**src/rtl/prog_lut_eval_pkg.sv**
```systemverilog
// Shared definitions for the programmable truth-table evaluator:
// controller state encoding and the table-depth helper.
package lut_pkg;

    typedef enum logic [1:0] {
        ST_EMPTY = 2'd0,
        ST_LOAD  = 2'd1,
        ST_RUN   = 2'd2
    } lut_state_e;

    // Number of table entries addressed by a sel_w-bit input vector.
    function automatic int unsigned lut_depth(input int unsigned sel_w);
        return 32'd1 << sel_w;
    endfunction

endpackage

```
**src/rtl/prog_lut_eval_if.sv**
```systemverilog
// Config / evaluate bus of prog_lut_eval. The master side drives the load
// and lookup requests, the slave side (the evaluator) answers them.
interface prog_lut_eval_if #(
    parameter int SEL_W = 3,
    parameter int OUT_W = 1
) ();
    logic             cfg_start;
    logic             cfg_valid;
    logic [OUT_W-1:0] cfg_data;
    logic             cfg_ready;
    logic             cfg_done;
    logic [OUT_W-1:0] cfg_check;
    logic             cfg_err;
    logic             eval_valid;
    logic [SEL_W-1:0] eval_sel;
    logic             eval_ready;
    logic             out_valid;
    logic [OUT_W-1:0] out_data;
    logic             busy;

    modport master (
        output cfg_start, cfg_valid, cfg_data, cfg_check, eval_valid, eval_sel,
        input  cfg_ready, cfg_done, cfg_err, eval_ready, out_valid, out_data, busy
    );

    modport slave (
        input  cfg_start, cfg_valid, cfg_data, cfg_check, eval_valid, eval_sel,
        output cfg_ready, cfg_done, cfg_err, eval_ready, out_valid, out_data, busy
    );
endinterface

```
**src/rtl/prog_lut_eval_cfg_ctrl.sv**
```systemverilog
// Load controller for prog_lut_eval: EMPTY/LOAD/RUN state machine, the table
// write counter and the done/error pulses.
// Optional build macro LUT_CHECK_EN adds a running XOR over the loaded words
// that must match cfg_check on the final word before the table is usable.
module lut_cfg_ctrl
    import lut_pkg::*;
#(
    parameter int SEL_W = 3,
    parameter int OUT_W = 1
) (
    input  logic             clk,
    input  logic             rst_n,
    input  logic             cfg_start,
    input  logic             cfg_valid,
    input  logic [OUT_W-1:0] cfg_data,
    input  logic [OUT_W-1:0] cfg_check,
    output logic             cfg_ready,
    output logic             cfg_done,
    output logic             cfg_err,
    output logic             busy,
    output logic             eval_ready,
    output logic             wr_en,
    output logic [SEL_W-1:0] wr_idx
);
    localparam int DEPTH = int'(lut_depth(SEL_W));
    localparam int CNT_W = SEL_W + 1;

    lut_state_e       state_q, state_d;
    logic [CNT_W-1:0] cnt_q, cnt_d;
    logic             done_q, done_d;
    logic             last_s;
    logic             wr_en_s;

`ifdef LUT_CHECK_EN
    logic [OUT_W-1:0] acc_q, acc_d;
    logic [OUT_W-1:0] sum_s;
    logic             err_q, err_d;
`else
    logic [OUT_W-1:0] cfg_check_unused_s;
    assign cfg_check_unused_s = cfg_check;
`endif

    assign last_s = (cnt_q == CNT_W'(DEPTH - 1));

    // Next-state, counter and pulse logic; cfg_start beats a same-cycle handshake.
    always_comb begin
        state_d = state_q;
        cnt_d   = cnt_q;
        done_d  = 1'b0;
        wr_en_s = 1'b0;
`ifdef LUT_CHECK_EN
        acc_d   = acc_q;
        err_d   = 1'b0;
        sum_s   = acc_q ^ cfg_data;
`endif
        case (state_q)
            ST_EMPTY, ST_RUN: begin
                if (cfg_start) begin
                    state_d = ST_LOAD;
                    cnt_d   = {CNT_W{1'b0}};
`ifdef LUT_CHECK_EN
                    acc_d   = {OUT_W{1'b0}};
`endif
                end else begin
                    state_d = state_q;
                end
            end
            ST_LOAD: begin
                if (cfg_start) begin
                    cnt_d = {CNT_W{1'b0}};
`ifdef LUT_CHECK_EN
                    acc_d = {OUT_W{1'b0}};
`endif
                end else if (cfg_valid) begin
                    wr_en_s = 1'b1;
                    cnt_d   = cnt_q + {{(CNT_W-1){1'b0}}, 1'b1};
`ifdef LUT_CHECK_EN
                    acc_d   = sum_s;
`endif
                    if (last_s) begin
`ifdef LUT_CHECK_EN
                        if (sum_s == cfg_check) begin
                            state_d = ST_RUN;
                            done_d  = 1'b1;
                        end else begin
                            state_d = ST_EMPTY;
                            err_d   = 1'b1;
                        end
`else
                        state_d = ST_RUN;
                        done_d  = 1'b1;
`endif
                    end else begin
                        state_d = ST_LOAD;
                    end
                end else begin
                    state_d = ST_LOAD;
                end
            end
            default: begin
                state_d = ST_EMPTY;
                cnt_d   = {CNT_W{1'b0}};
            end
        endcase
    end

    // Controller registers.
    always_ff @(posedge clk or negedge rst_n) begin
        if (!rst_n) begin
            state_q <= ST_EMPTY;
            cnt_q   <= {CNT_W{1'b0}};
            done_q  <= 1'b0;
`ifdef LUT_CHECK_EN
            acc_q   <= {OUT_W{1'b0}};
            err_q   <= 1'b0;
`endif
        end else begin
            state_q <= state_d;
            cnt_q   <= cnt_d;
            done_q  <= done_d;
`ifdef LUT_CHECK_EN
            acc_q   <= acc_d;
            err_q   <= err_d;
`endif
        end
    end

    assign cfg_ready  = (state_q == ST_LOAD);
    assign busy       = (state_q == ST_LOAD);
    assign eval_ready = (state_q == ST_RUN);
    assign cfg_done   = done_q;
`ifdef LUT_CHECK_EN
    assign cfg_err    = err_q;
`else
    assign cfg_err    = 1'b0;
`endif
    assign wr_en      = wr_en_s;
    assign wr_idx     = cnt_q[SEL_W-1:0];

endmodule

```
**src/rtl/prog_lut_eval.sv**
```systemverilog
// Programmable truth-table evaluator: a 2**SEL_W x OUT_W table loaded over the
// config handshake and looked up with a registered, one-per-cycle evaluate
// port. Bit k of every word implements Boolean function k of eval_sel.
// Optional build macro LUT_CHECK_EN enables the load checksum (see lut_cfg_ctrl).
module prog_lut_eval
    import lut_pkg::*;
#(
    parameter int SEL_W = 3,
    parameter int OUT_W = 1
) (
    input  logic           clk,
    input  logic           rst_n,
    prog_lut_eval_if.slave bus
);
    localparam int DEPTH = int'(lut_depth(SEL_W));

    logic [OUT_W-1:0] table_q [DEPTH];
    logic [OUT_W-1:0] table_d [DEPTH];
    logic             out_valid_q, out_valid_d;
    logic [OUT_W-1:0] out_data_q, out_data_d;

    logic             wr_en_s;
    logic [SEL_W-1:0] wr_idx_s;
    logic             eval_ready_s;
    logic             eval_hs_s;

    lut_cfg_ctrl #(
        .SEL_W (SEL_W),
        .OUT_W (OUT_W)
    ) u_ctrl (
        .clk        (clk),
        .rst_n      (rst_n),
        .cfg_start  (bus.cfg_start),
        .cfg_valid  (bus.cfg_valid),
        .cfg_data   (bus.cfg_data),
        .cfg_check  (bus.cfg_check),
        .cfg_ready  (bus.cfg_ready),
        .cfg_done   (bus.cfg_done),
        .cfg_err    (bus.cfg_err),
        .busy       (bus.busy),
        .eval_ready (eval_ready_s),
        .wr_en      (wr_en_s),
        .wr_idx     (wr_idx_s)
    );

    assign eval_hs_s = bus.eval_valid & eval_ready_s;

    // Table write port: one word per accepted config handshake.
    always_comb begin
        table_d = table_q;
        if (wr_en_s) begin
            table_d[wr_idx_s] = bus.cfg_data;
        end else begin
            table_d = table_q;
        end
    end

    // Lookup reads the table as it stood before this edge, so an eval that
    // coincides with cfg_start sees the pre-load contents.
    always_comb begin
        out_valid_d = eval_hs_s;
        if (eval_hs_s) begin
            out_data_d = table_q[bus.eval_sel];
        end else begin
            out_data_d = out_data_q;
        end
    end

    // Table storage and result register.
    always_ff @(posedge clk or negedge rst_n) begin
        if (!rst_n) begin
            for (int i = 0; i < DEPTH; i++) begin
                table_q[i] <= {OUT_W{1'b0}};
            end
            out_valid_q <= 1'b0;
            out_data_q  <= {OUT_W{1'b0}};
        end else begin
            table_q     <= table_d;
            out_valid_q <= out_valid_d;
            out_data_q  <= out_data_d;
        end
    end

    assign bus.eval_ready = eval_ready_s;
    assign bus.out_valid  = out_valid_q;
    assign bus.out_data   = out_data_q;

endmodule

```
**src/flat_wrapper.sv**
```systemverilog
// flat-port wrapper written by rule: the top's interface ports become plain ports
module prog_lut_eval_flat import lut_pkg::*;
#(
    parameter int SEL_W = 3,
    parameter int OUT_W = 1
)
  (clk, rst_n, bus_cfg_start, bus_cfg_valid, bus_cfg_data, bus_cfg_check, bus_eval_valid, bus_eval_sel, bus_cfg_ready, bus_cfg_done, bus_cfg_err, bus_eval_ready, bus_out_valid, bus_out_data, bus_busy);
  prog_lut_eval_if #(.SEL_W(SEL_W), .OUT_W(OUT_W)) bus_i ();
  input  logic clk;
  input  logic rst_n;
  input wire logic [$bits(bus_i.cfg_start)-1:0] bus_cfg_start;
  input wire logic [$bits(bus_i.cfg_valid)-1:0] bus_cfg_valid;
  input wire logic [$bits(bus_i.cfg_data)-1:0] bus_cfg_data;
  input wire logic [$bits(bus_i.cfg_check)-1:0] bus_cfg_check;
  input wire logic [$bits(bus_i.eval_valid)-1:0] bus_eval_valid;
  input wire logic [$bits(bus_i.eval_sel)-1:0] bus_eval_sel;
  output wire logic [$bits(bus_i.cfg_ready)-1:0] bus_cfg_ready;
  output wire logic [$bits(bus_i.cfg_done)-1:0] bus_cfg_done;
  output wire logic [$bits(bus_i.cfg_err)-1:0] bus_cfg_err;
  output wire logic [$bits(bus_i.eval_ready)-1:0] bus_eval_ready;
  output wire logic [$bits(bus_i.out_valid)-1:0] bus_out_valid;
  output wire logic [$bits(bus_i.out_data)-1:0] bus_out_data;
  output wire logic [$bits(bus_i.busy)-1:0] bus_busy;
  assign bus_i.cfg_start = bus_cfg_start;
  assign bus_i.cfg_valid = bus_cfg_valid;
  assign bus_i.cfg_data = bus_cfg_data;
  assign bus_i.cfg_check = bus_cfg_check;
  assign bus_i.eval_valid = bus_eval_valid;
  assign bus_i.eval_sel = bus_eval_sel;
  assign bus_cfg_ready = bus_i.cfg_ready;
  assign bus_cfg_done = bus_i.cfg_done;
  assign bus_cfg_err = bus_i.cfg_err;
  assign bus_eval_ready = bus_i.eval_ready;
  assign bus_out_valid = bus_i.out_valid;
  assign bus_out_data = bus_i.out_data;
  assign bus_busy = bus_i.busy;
  prog_lut_eval #(.SEL_W(SEL_W), .OUT_W(OUT_W)) u_core (.clk(clk), .rst_n(rst_n), .bus(bus_i));
endmodule
```
**config.mk**
```make
export PLATFORM = ihp-sg13g2
export DESIGN_NAME = prog_lut_eval_flat
export DESIGN_NICKNAME = d
export VERILOG_FILES = /design/src/rtl/prog_lut_eval_pkg.sv /design/src/rtl/prog_lut_eval_if.sv /design/src/rtl/prog_lut_eval_cfg_ctrl.sv /design/src/rtl/prog_lut_eval.sv /design/src/flat_wrapper.sv
export SDC_FILE = /design/constraint.sdc
export NUM_CORES = 1
export LEC_CHECK = 0
export ABC_CLOCK_PERIOD_IN_PS = 1510
export BUFFER_PORTS_ARGS = -buffer_cell sg13g2_buf_2
export CORE_MARGIN = 20
export CORE_UTILIZATION = 38
export CTS_CLUSTER_DIAMETER = 60
export DETAILED_ROUTE_END_ITERATION = 6
export PLACE_DENSITY = 0.59
export SLEW_MARGIN = 5
export SYNTH_ARGS = -nofsm -noshare
export SYNTH_HDL_FRONTEND = slang
export SYNTH_SLANG_ARGS = --single-unit
export TNS_END_PERCENT = 20
```
**constraint.sdc**
```tcl
create_clock -name clk -period 1.51 [get_ports clk]
set_input_delay 0.2265 -clock clk [delete_from_list [all_inputs] [get_ports clk]]
set_output_delay 0.2265 -clock clk [all_outputs]
set_load 0.05 [all_outputs]
```
==> reports/results.ini, run 1 <==
[outcome]
status = finished clean

[route]
drt_iter0_markers = 51
wl_metal2_um = 1213
drt_first_pass_iters = 3
top_layer = Metal4
vias = 617
routed-wl-metal4_um = 29
avgViaCountPerCell = 6.049
drc = 0
wl_um = 2371
metal3_wirelength_um = 1128
wire_per_inst_um = 23.25
ant_nets = 0

[cts]
cts_post_setup_buffers_inserted = 0
cts_hold_buf = 0
cts-root-buf = buf_2
ctsResizeCount = 0
cts_max_level = 2
cts.sinks = 17
cts_tree = done
clockBufferDepth = 2
cts_inserted_buffers = 5
clk_latency_ns = 0.19
path_clk_slew_ns = 0.06

[final_layout]
num_antenna_cells = 0
final_util = 0.4503
layoutNonFillerInstCount = 102
fin_area_um2 = 1725
num-nets-final = 111
drive_gt1_frac = 0.2157
area_delta_synth_final_pct = 12.01
fillCellCount = 235

[synthesis]
synthCells = 80
syn_nets = 90
avgSynthCellArea_um2 = 19.26
ys.flop_type = dfrbpq_1
synthTopCellsByArea = dfrbpq_1 (54%), mux2_1 (15%), a21oi_1 (2.9%), inv_1 (2.5%), mux4_1 (2.5%)
synth.top_cell.area_share = 0.5407
synth.most_common_cell = dfrbpq_1
synth_area_leader_cell = dfrbpq_1
synth_cell_types = 23
yosys_warnings = 1
synth.ff_latch_count = 17
synth_area_um2 = 1540
synth_commonest_cells = dfrbpq_1 (17), mux2_1 (13), inv_1 (7), a21oi_1 (5), nor2_1 (5)
yosysSeqAreaShare = 0.5407

[worst_setup_path]
critPathRequiredTime_ns = 1.58
endpoint_kind = flop
critPathBufInv = 1
cp_top_family = simple AND/OR/NAND/NOR gates
r2r_slack_ns = 0.42
cp_data_arrival_time_ns = 1.16
rr_endpoint = u_core.table_q[1]$_DFFE_PN0P_
cp_max_fo = 6
cpPeakStageDelay_ns = 0.25
worst_path_max_delay_cell = dfrbpq_1
crit_path_start_kind = flop
r2r-start = u_core.u_ctrl.state_q[0]$_DFFE_PN0P_
rr_worst_depth = 5
path_cells = nand2b_2 -> inv_2 -> nand4_1 -> nor3_1 -> mux2_1
crit_type = flop to flop

[die]
coreArea_um2 = 3832
fp-row-count = 16
start_util = 0.4020
die_y_um = 103.7
dieArea_um2 = 10750
die_x_um = 103.7
io_pins = 17
tap_cells = 0

[sta]
setup_violations = 0
fin_setup_tns_ns = 0
slew_viol_final = 0
fin_crit_ns = 1.086
worst_pin_slew_ns = 0.2558
fmax_mhz = 920.7
finClkSkew_ns = 0.008919
final_hold_viol_count = 0
slew_headroom = 0.8980
fin_crit_sh = 0.7193
rsz0062_at_grt = false
drv_fanout = 0

[placed_design]
place_area_um2 = 1664
hpwl_um = 1868
dp_cells = 94
place_congestion = 0.5004
port_buffers = 14

[flow_run]
drv_cap = 0

[min_path]
holdCritStartpoint = bus_cfg_start
hold-path-cell-count = 2
whs_endpoint = u_core.u_ctrl.cnt_q[1]$_DFFE_PN0P_
hold_path.class = input port to flop

[global_routing]
antenna_found_initial = 0
first_global_vias = 658
grt_max_degree = 9
grt_pass1_wl_um = 3902
grt_usage = 0.03447
overflow = 0

[pwr]
power_density_nw_per_um2 = 519.4
ir_drop_v = 0.002540
total_leakage_power_nw = 138.3

## flip-flops by register name (all words and copies together) (netlist names)
name	flops
u_core.u_ctrl.cfg_done	1
u_core.bus.out_data	1
u_core.u_ctrl.cnt_q	4
u_core.bus.out_valid	1
u_core.u_ctrl.state_q	2
u_core.table_q	8
## cells by family after synthesis
logic type	after synthesis	synth area share
other	1	0.004712
buffers and inverters	12	0.05065
AO/OA/AOI/OAI	12	0.07649
flip-flops	17	0.5407
multiplexers	14	0.1779
AND/OR/NAND/NOR	24	0.1496
## per-layer routing
layer   vias up  track usage
Metal2      272      0.08337
Metal5        -            0
Metal4        0            0
Metal1      339            -
Metal3        6      0.05777
## report_power, final
part | switching (mW) | internal (mW)
Sequential | 0.0119 | 0.642
Combinational | 0.0300 | 0.0384
Clock | 0.102 | 0.0717
## through the flow
step	hold slack (ns)	total power, mW	setup WS [ns]
floorplan	0.2662	0.7081	0.4374
global placement	0.2820	0.7324	0.4359
detailed placement	0.2998	0.7340	0.4369
CTS	0.1837	0.9058	0.4154
global route	0.1787	0.9335	0.3324
finish	0.1938	0.8963	0.4238
## cell usage in the layout (no fill, tap or decap)
| cell type | n |
|---|---|
| nand3_1 | 4 |
| and2_1 | 1 |
| buf_1 | 4 |
| mux2_1 | 13 |
| nor3_1 | 4 |
| buf_2 | 19 |
| nand2_1 | 1 |
| or3_2 | 1 |
| a21oi_1 | 5 |
| o21ai_1 | 3 |
| nand4_1 | 2 |
| nor2_1 | 5 |
| inv_2 | 1 |
| mux4_1 | 1 |
| dfrbpq_1 | 17 |
| tielo | 1 |
| a22oi_1 | 3 |
| nand3b_1 | 1 |
| a21o_1 | 1 |
| nand2b_2 | 1 |
| inv_1 | 10 |
| nor4_1 | 3 |
| nand2b_1 | 1 |
## area by class of cell
cell class              instances  area (µm²)  share of cell area
flip-flops and latches         17       832.8              0.4827
multi-input cells              50       622.3              0.3607
repair buffers                 18       156.0             0.09043
clock buffers                   5       45.36             0.02629
inverters                       8       45.36             0.02629
clock inverters                 3       16.33            0.009464
tie cells                       1       7.258            0.004206
## worst max path at each step
stage                                              start                              end  slack (ns)  cells past startpoint
floorplan           u_core.u_ctrl.state_q[1]$_DFFE_PN0P_  u_core.bus.out_data$_DFFE_PN0P_        0.44                      4
global placement    u_core.u_ctrl.state_q[0]$_DFFE_PN0P_    u_core.table_q[0]$_DFFE_PN0P_        0.44                      5
detailed placement  u_core.u_ctrl.state_q[0]$_DFFE_PN0P_    u_core.table_q[0]$_DFFE_PN0P_        0.44                      5
CTS                 u_core.u_ctrl.state_q[0]$_DFFE_PN0P_    u_core.table_q[0]$_DFFE_PN0P_        0.42                      5
global route        u_core.u_ctrl.state_q[0]$_DFFE_PN0P_    u_core.table_q[0]$_DFFE_PN0P_        0.33                      5
finish              u_core.u_ctrl.state_q[0]$_DFFE_PN0P_    u_core.table_q[1]$_DFFE_PN0P_        0.42                      5
(Power assumes the default switching activity.)
==> run 2: changes to the inputs <==
--- a/config.mk
+++ b/config.mk
@@ -5,13 +5,13 @@
 export SDC_FILE = /design/constraint.sdc
 export NUM_CORES = 1
 export LEC_CHECK = 0
-export ABC_CLOCK_PERIOD_IN_PS = 1510
+export ABC_CLOCK_PERIOD_IN_PS = 900
 export BUFFER_PORTS_ARGS = -buffer_cell sg13g2_buf_2
 export CORE_MARGIN = 20
 export CORE_UTILIZATION = 38
 export CTS_CLUSTER_DIAMETER = 60
 export DETAILED_ROUTE_END_ITERATION = 6
-export PLACE_DENSITY = 0.59
+export PLACE_DENSITY = 0.61
 export SLEW_MARGIN = 5
 export SYNTH_ARGS = -nofsm -noshare
 export SYNTH_HDL_FRONTEND = slang
==> constraint.sdc (replaced) <==
create_clock -name clk -period 0.9 [get_ports clk]
set_input_delay 0.135 -clock clk [delete_from_list [all_inputs] [get_ports clk]]
set_output_delay 0.135 -clock clk [all_outputs]
set_load 0.05 [all_outputs]
==> run 2 against run 1 <==
Compared with the run above:
- the run now ends with negative setup slack unresolved
- clock skew is 0.0039 ns lower
- cell count is 19% higher
- global-route usage is 0.45 points higher
- combinational power is 86% higher
- flip-flop and latch count stayed put
- maximum frequency is 12% higher
- first-iteration DRC count is 41% lower
- total power is 70% higher
- non-clock buffer count is 19 higher
- sequential power is 68% higher
- largest cell class unchanged
- highest routed layer unchanged
==> reports/results.ini, run 2 (same netlist as run 1, synthesis figures left out) <==
[outcome]
status = finished with violations  ; was finished clean
failed_checks = negative setup slack

[cts]
clk_latency_ns = 0.19  ; about the same
cts_tree = done  ; unchanged
cts-root-buf = buf_2  ; unchanged
cts_max_level = 2  ; unchanged
cts.sinks = 17  ; unchanged
cts_inserted_buffers = 5  ; unchanged
path_clk_slew_ns = 0.05  ; was 0.06 ns
clockBufferDepth = 2  ; unchanged

[sta]
finClkSkew_ns = 0.005042  ; was 0.008919 ns
fin_crit_sh = 1.076  ; was 0.7193
fin_crit_ns = 0.9687  ; was 1.086 ns
slew_headroom = 0.9348  ; was 0.8980
worst_pin_slew_ns = 0.1634  ; was 0.2558 ns
setup_violations = 6  ; was 0
slew_viol_final = 0  ; unchanged
fmax_mhz = 1032  ; was 920.7 MHz
final_hold_viol_count = 0  ; unchanged
drv_fanout = 0  ; unchanged
finalWorstSetupSlack_ns = -0.06873  ; was 0.4238 ns
whs_ns = 0.1103  ; was 0.1938 ns
rsz0062_at_grt = true  ; was false

[pwr]
total_leakage_power_nw = 124.8  ; was 138.3 nW
power_density_nw_per_um2 = 776.1  ; was 519.4 nW/µm²
totalPowerFinal_mw = 1.524  ; was 0.8963 mW
ir_drop_v = 0.003388  ; was 0.002540 V

[route]
vias = 710  ; was 617
drc = 0  ; unchanged
drt_first_pass_iters = 4  ; was 3
routed-wl-metal4_um = 19  ; was 29 µm
metal3_wirelength_um = 1276  ; was 1128 µm
wire_per_inst_um = 22.20  ; was 23.25 µm
ant_nets = 0  ; unchanged
wl_metal2_um = 1390  ; was 1213 µm
avgViaCountPerCell = 5.868  ; was 6.049
wl_um = 2686  ; was 2371 µm
drt_iter0_markers = 30  ; was 51

[global_routing]
grt_pass1_wl_um = 4413  ; was 3902 µm
grt_max_degree = 9  ; unchanged
first_global_vias = 756  ; was 658
overflow = 0  ; unchanged
grt_usage = 0.03896  ; was 0.03447
antenna_found_initial = 0  ; unchanged

[worst_setup_path]
cp_data_arrival_time_ns = 1.05  ; was 1.16 ns
critPathRequiredTime_ns = 0.98  ; was 1.58 ns
cp_max_fo = 4  ; was 6
cp_top_family = simple AND/OR/NAND/NOR gates  ; unchanged
cp.depth = 6  ; was 5
path_cells = nand2b_2 -> inv_2 -> nand4_1 -> buf_2 -> nor3_2 -> mux2_1  ; was nand2b_2 -> inv_2 -> nand4_1 -> nor3_1 -> mux2_1
worst_path_max_delay_cell = dfrbpq_1  ; unchanged
cpPeakStageDelay_ns = 0.19  ; was 0.25 ns
endpoint_kind = flop  ; unchanged
critPathBufInv = 2  ; was 1
crit_type = flop to flop  ; unchanged
rr_worst_depth = 6  ; was 5
crit_path_start_kind = flop  ; unchanged

[final_layout]
area_delta_synth_final_pct = 27.44  ; was 12.01%
mostFrequentLayoutCell = buf_2  ; unchanged
num_antenna_cells = 0  ; unchanged
num-nets-final = 130  ; was 111
top_regs = u_core.table_q (8), u_core.u_ctrl.cnt_q (4), u_core.u_ctrl.state_q (2)  ; unchanged
drive_gt1_frac = 0.3306  ; was 0.2157
final_cell_mix = buf_2 (22), buf_1 (17), mux2_1 (13), dfrbpq_1 (13), inv_1 (9)  ; was buf_2 (19), dfrbpq_1 (17), mux2_1 (13), inv_1 (10)
top_register = u_core.table_q  ; unchanged
largest_register_ff_count = 8  ; unchanged
layoutNonFillerInstCount = 121  ; was 102

[placed_design]
port_buffers = 14  ; unchanged
place_congestion = 0.5055  ; was 0.5004
hpwl_um = 2111  ; was 1868 µm
dp_cells = 112  ; was 94

[die]
io_pins = 17  ; unchanged
tap_cells = 0  ; unchanged
die_x_um = 103.7  ; unchanged
dieArea_um2 = 10750  ; unchanged
die_y_um = 103.7  ; unchanged
start_util = 0.4020  ; unchanged
fp-row-count = 16  ; unchanged
coreArea_um2 = 3832  ; unchanged

[min_path]
hold-path-cell-count = 2  ; unchanged
hold_path.class = input port to flop  ; unchanged

[flow_run]
drv_cap = 0  ; unchanged

[run 2: worst paths after layout]
check / startpoint / endpoint / slack [ns]
worst min register to register: u_core.table_q[5]$_DFFE_PN0P_ / u_core.table_q[5]$_DFFE_PN0P_ / 0.32
max in group asynchronous: rst_n / u_core.u_ctrl.cnt_q[2]$_DFFE_PN0P_ / 0.52
worst max-delay path: u_core.u_ctrl.state_q[1]$_DFFE_PN0P_ / u_core.table_q[2]$_DFFE_PN0P_ / -0.07
worst max register to register: u_core.u_ctrl.state_q[1]$_DFFE_PN0P_ / u_core.table_q[2]$_DFFE_PN0P_ / -0.07
worst min-delay path: bus_eval_valid / u_core.bus.out_valid$_DFF_PN0_ / 0.11
min in group asynchronous: rst_n / u_core.u_ctrl.state_q[0]$_DFFE_PN0P_ / 0.16
[run 2: routing by layer]
| layer | up-vias | part of all wire | GRT usage |
|---|---|---|---|
| Metal5 | - | 0 | 0 |
| Metal1 | 378 | - | - |
| Metal4 | 0 | 0.0071 | 0 |
| Metal3 | 6 | 0.48 | 0.06689 |
| Metal2 | 326 | 0.52 | 0.09208 |
[run 2: report_power, final]
group	switching, mW	internal [mW]	total, mW
clock	0.175	0.120	0.295
sequential	0.0205	1.08	1.10
combinational	0.0565	0.0708	0.127
[run 2: final cells by class]
class,count,area [µm²]
fill,233,1869
sequential,17,840.1
multi-input combinational,50,676.8
timing repair buffer,37,330.2
inverter,8,47.17
clock buffer,5,45.36
clock inverter,3,16.33
tie,1,7.258
[run 2: repair_timing]
item / 4_1_cts / 5_1_grt
resized for setup: 8 / 9
pin swaps: 1 / 1
setup buffers: 1 / 1
setup endpoints to repair: 10 / 17
gates cloned: 0 / 0
endpoints found under the hold margin: 0 / 0
hold buffers: 0 / 0
[run 2: through the flow]
step | instance area [µm²] | setup WS, ns | TNS [ns] | utilization
final | 1963 | -0.06873 | -0.2890 | 0.5123
after global routing | 1963 | -0.1086 | -0.7337 | 0.5123
after CTS | 1931 | -0.05895 | -0.3335 | 0.5038
after detailed placement | 1805 | -0.1074 | -0.4330 | 0.4711
after global placement | 1805 | -0.07448 | -0.2816 | 0.4711
after floorplan | 1544 | -0.1619 | -0.6476 | -
==> run 3: changes to the inputs <==
--- a/config.mk
+++ b/config.mk
@@ -11,6 +11,7 @@
 export CORE_UTILIZATION = 38
 export CTS_CLUSTER_DIAMETER = 60
 export DETAILED_ROUTE_END_ITERATION = 6
+export GPL_TIMING_DRIVEN = 0
 export PLACE_DENSITY = 0.61
 export SLEW_MARGIN = 5
 export SYNTH_ARGS = -nofsm -noshare
==> run 3 against run 2 <==
Compared with the run above:
- the flow still finishes with violations (negative setup slack)
- core utilization shrank 0.14 points
- count of clock-buffer cells in the layout stayed put
- sequential share of layout area is 0.066 points lower
- largest cell class unchanged
- highest routed layer unchanged
- setup slack lost 0.0023 ns
- cell count fell by 4.1%
- sequential power hardly changed
- worst hold slack got worse by 0.040 ns
- clock power about the same
- via count shrank 6.2%
- combinational power is 4% higher
- clock skew rose by 0.0016 ns
==> reports/results.ini, run 3 (same netlist as run 1, synthesis figures left out) <==
[worst_setup_path]
crit_path_start_kind = flop  ; unchanged
cp.depth = 6  ; unchanged
critPathBufInv = 2  ; unchanged
cp_top_family = simple AND/OR/NAND/NOR gates  ; unchanged
path_cells = nand2b_2 -> inv_2 -> nand4_1 -> buf_2 -> nor3_2 -> mux2_1  ; unchanged
cp_max_fo = 4  ; unchanged
cpPeakStageDelay_ns = 0.19  ; about the same
endpoint_kind = flop  ; unchanged
worst_path_max_delay_cell = dfrbpq_1  ; unchanged
cp_data_arrival_time_ns = 1.05  ; about the same
critPathRequiredTime_ns = 0.97  ; was 0.98 ns
crit_type = flop to flop  ; unchanged
rr_worst_depth = 6  ; unchanged

[final_layout]
mostFrequentLayoutCell = buf_2  ; unchanged
final_util = 0.5109  ; was 0.5123
register_area_um2 = 836.4  ; was 840.1 µm²
fillCellCount = 233  ; unchanged
final_cell_mix = buf_2 (21), dfrbpq_1 (15), mux2_1 (13), buf_1 (12), inv_1 (9)  ; was buf_2 (22), buf_1 (17), mux2_1 (13), dfrbpq_1 (13), inv_1 (9)
largest_register_ff_count = 8  ; unchanged
multi_input_area_um2 = 675.0  ; was 676.8 µm²
num_antenna_cells = 0  ; unchanged
num-nets-final = 125  ; was 130
area_delta_synth_final_pct = 27.09  ; was 27.44%
top_regs = u_core.table_q (8), u_core.u_ctrl.cnt_q (4), u_core.u_ctrl.state_q (2)  ; unchanged
drive_gt1_frac = 0.3362  ; was 0.3306
top_register = u_core.table_q  ; unchanged

[pwr]
power_density_nw_per_um2 = 777.9  ; was 776.1 nW/µm²
pwr-share-comb = 0.086  ; was 0.084
power_switching_share = 0.1653  ; was 0.1655
p_int_mw = 1.271  ; about the same
clock_power_share = 0.192  ; was 0.194
p_sw_mw = 0.2517  ; was 0.2522 mW
ir_drop_v = 0.005275  ; was 0.003388 V
total_leakage_power_nw = 124.6  ; was 124.8 nW
totalPowerFinal_mw = 1.523  ; was 1.524 mW
seq_power_share = 0.722  ; was 0.723

[global_routing]
grt_usage = 0.03711  ; was 0.03896
overflow = 0  ; unchanged
grt_max_degree = 9  ; unchanged
first_global_vias = 707  ; was 756
grt_pass1_wl_um = 4147  ; was 4413 µm
antenna_found_initial = 0  ; unchanged

[sta]
rsz0062_at_grt = true  ; unchanged
finalWorstSetupSlack_ns = -0.07102  ; was -0.06873 ns
drv_fanout = 0  ; unchanged
fin_crit_sh = 1.079  ; was 1.076
fmax_mhz = 1030  ; was 1032 MHz
slew_headroom = 0.8942  ; was 0.9348
setup_violations = 15  ; was 6
slew_viol_final = 0  ; unchanged
final_hold_viol_count = 0  ; unchanged
finClkSkew_ns = 0.006686  ; was 0.005042 ns
worst_pin_slew_ns = 0.2654  ; was 0.1634 ns
fin_crit_ns = 0.9710  ; was 0.9687 ns

[cts]
cts_hold_buf = 0  ; unchanged
clk_latency_ns = 0.19  ; about the same
cts-root-buf = buf_2  ; unchanged
cts_max_level = 2  ; unchanged
cts_inserted_buffers = 5  ; unchanged
cts.sinks = 17  ; unchanged
cts_tree = done  ; unchanged
clockBufferDepth = 2  ; unchanged
path_clk_slew_ns = 0.05  ; about the same

[route]
drc = 0  ; unchanged
avgViaCountPerCell = 5.741  ; was 5.868
vias = 666  ; was 710
ant_nets = 0  ; unchanged
wire_per_inst_um = 23.10  ; was 22.20 µm
drt_iter0_markers = 26  ; was 30
drt_first_pass_iters = 4  ; unchanged
wl_um = 2680  ; was 2686 µm

[placed_design]
hpwl_um = 2063  ; was 2111 µm
port_buffers = 13  ; was 14
place_congestion = 0.5057  ; was 0.5055

[die]
coreArea_um2 = 3832  ; unchanged
dieArea_um2 = 10750  ; unchanged
tap_cells = 0  ; unchanged
io_pins = 17  ; unchanged
die_y_um = 103.7  ; unchanged
start_util = 0.4020  ; unchanged
fp-row-count = 16  ; unchanged
die_x_um = 103.7  ; unchanged

[flow_run]
drv_cap = 0  ; unchanged

[outcome]
failed_checks = negative setup slack  ; unchanged
status = finished with violations  ; unchanged

[min_path]
hold_path.class = input port to flop  ; unchanged
hold-path-cell-count = 2  ; unchanged

[run 3: power by group through the flow]
stage               sequential, mW  combinational [mW]  clock (mW)
floorplan                     1.11              0.0809           0
global placement              1.11               0.115           0
detailed placement            1.11               0.123           0
CTS                           1.10               0.131       0.303
global route                  1.10               0.144       0.338
finish                        1.10               0.132       0.292
[run 3: routing by layer]
layer   vias to the layer above  GRT usage  routed length [µm]
Metal5                        -          0                   0
Metal4                        0          0                   2
Metal3                        2    0.06351                1263
Metal2                      295    0.08795                1414
Metal1                      369          -                   -
[run 3: path summary, 6_finish.rpt]
check,from,end,slack [ns]
worst max-delay path,u_core.u_ctrl.state_q[1]$_DFFE_PN0P_,u_core.table_q[0]$_DFFE_PN0P_,-0.07
worst min-delay path,bus_cfg_start,u_core.u_ctrl.state_q[1]$_DFFE_PN0P_,0.07
worst max register to register,u_core.u_ctrl.state_q[1]$_DFFE_PN0P_,u_core.table_q[0]$_DFFE_PN0P_,-0.07
worst min register to register,u_core.table_q[0]$_DFFE_PN0P_,u_core.table_q[0]$_DFFE_PN0P_,0.32
max in group asynchronous,rst_n,u_core.table_q[6]$_DFFE_PN0P_,0.22
min in group asynchronous,rst_n,u_core.table_q[4]$_DFFE_PN0P_,0.13
[run 3: through the flow]
stage	hold slack (ns)	TNS [ns]	setup WS, ns	cells	instance area, µm²
final	0.07023	-0.6162	-0.07102	116	1958
after global routing	0.05139	-1.724	-0.1494	116	1958
after CTS	0.06123	-0.5717	-0.07084	112	1901
after detailed placement	0.2667	-1.607	-0.2129	97	1691
after global placement	0.2807	-0.9560	-0.1808	93	1662
after floorplan	0.2320	-0.6476	-0.1619	80	1544
[run 3: layout make-up]
type,count,area share
Sequential cell,17,0.4272
Multi-Input combinational cell,50,0.3448
Timing Repair Buffer,28,0.1492
Inverter,8,0.02595
Clock buffer,5,0.02317
Buffer,4,0.01761
Clock inverter,3,0.008341
Tie cell,1,0.003707
[run 3: worst reg2reg max path, stage delays in order (launching register included)]
cell and delay, ns:
dfrbpq_1 0.19, nand2b_2 0.13, inv_2 0.04, nand4_1 0.10, buf_2 0.13, nor3_2 0.10
mux2_1 0.17
[run 3: timing repair]
action,4_1_cts,5_1_grt
setup buffers,7,4
resized for setup,16,7
endpoints found under the setup margin,16,17
pin swaps,4,5
endpoints found under the hold margin,0,0
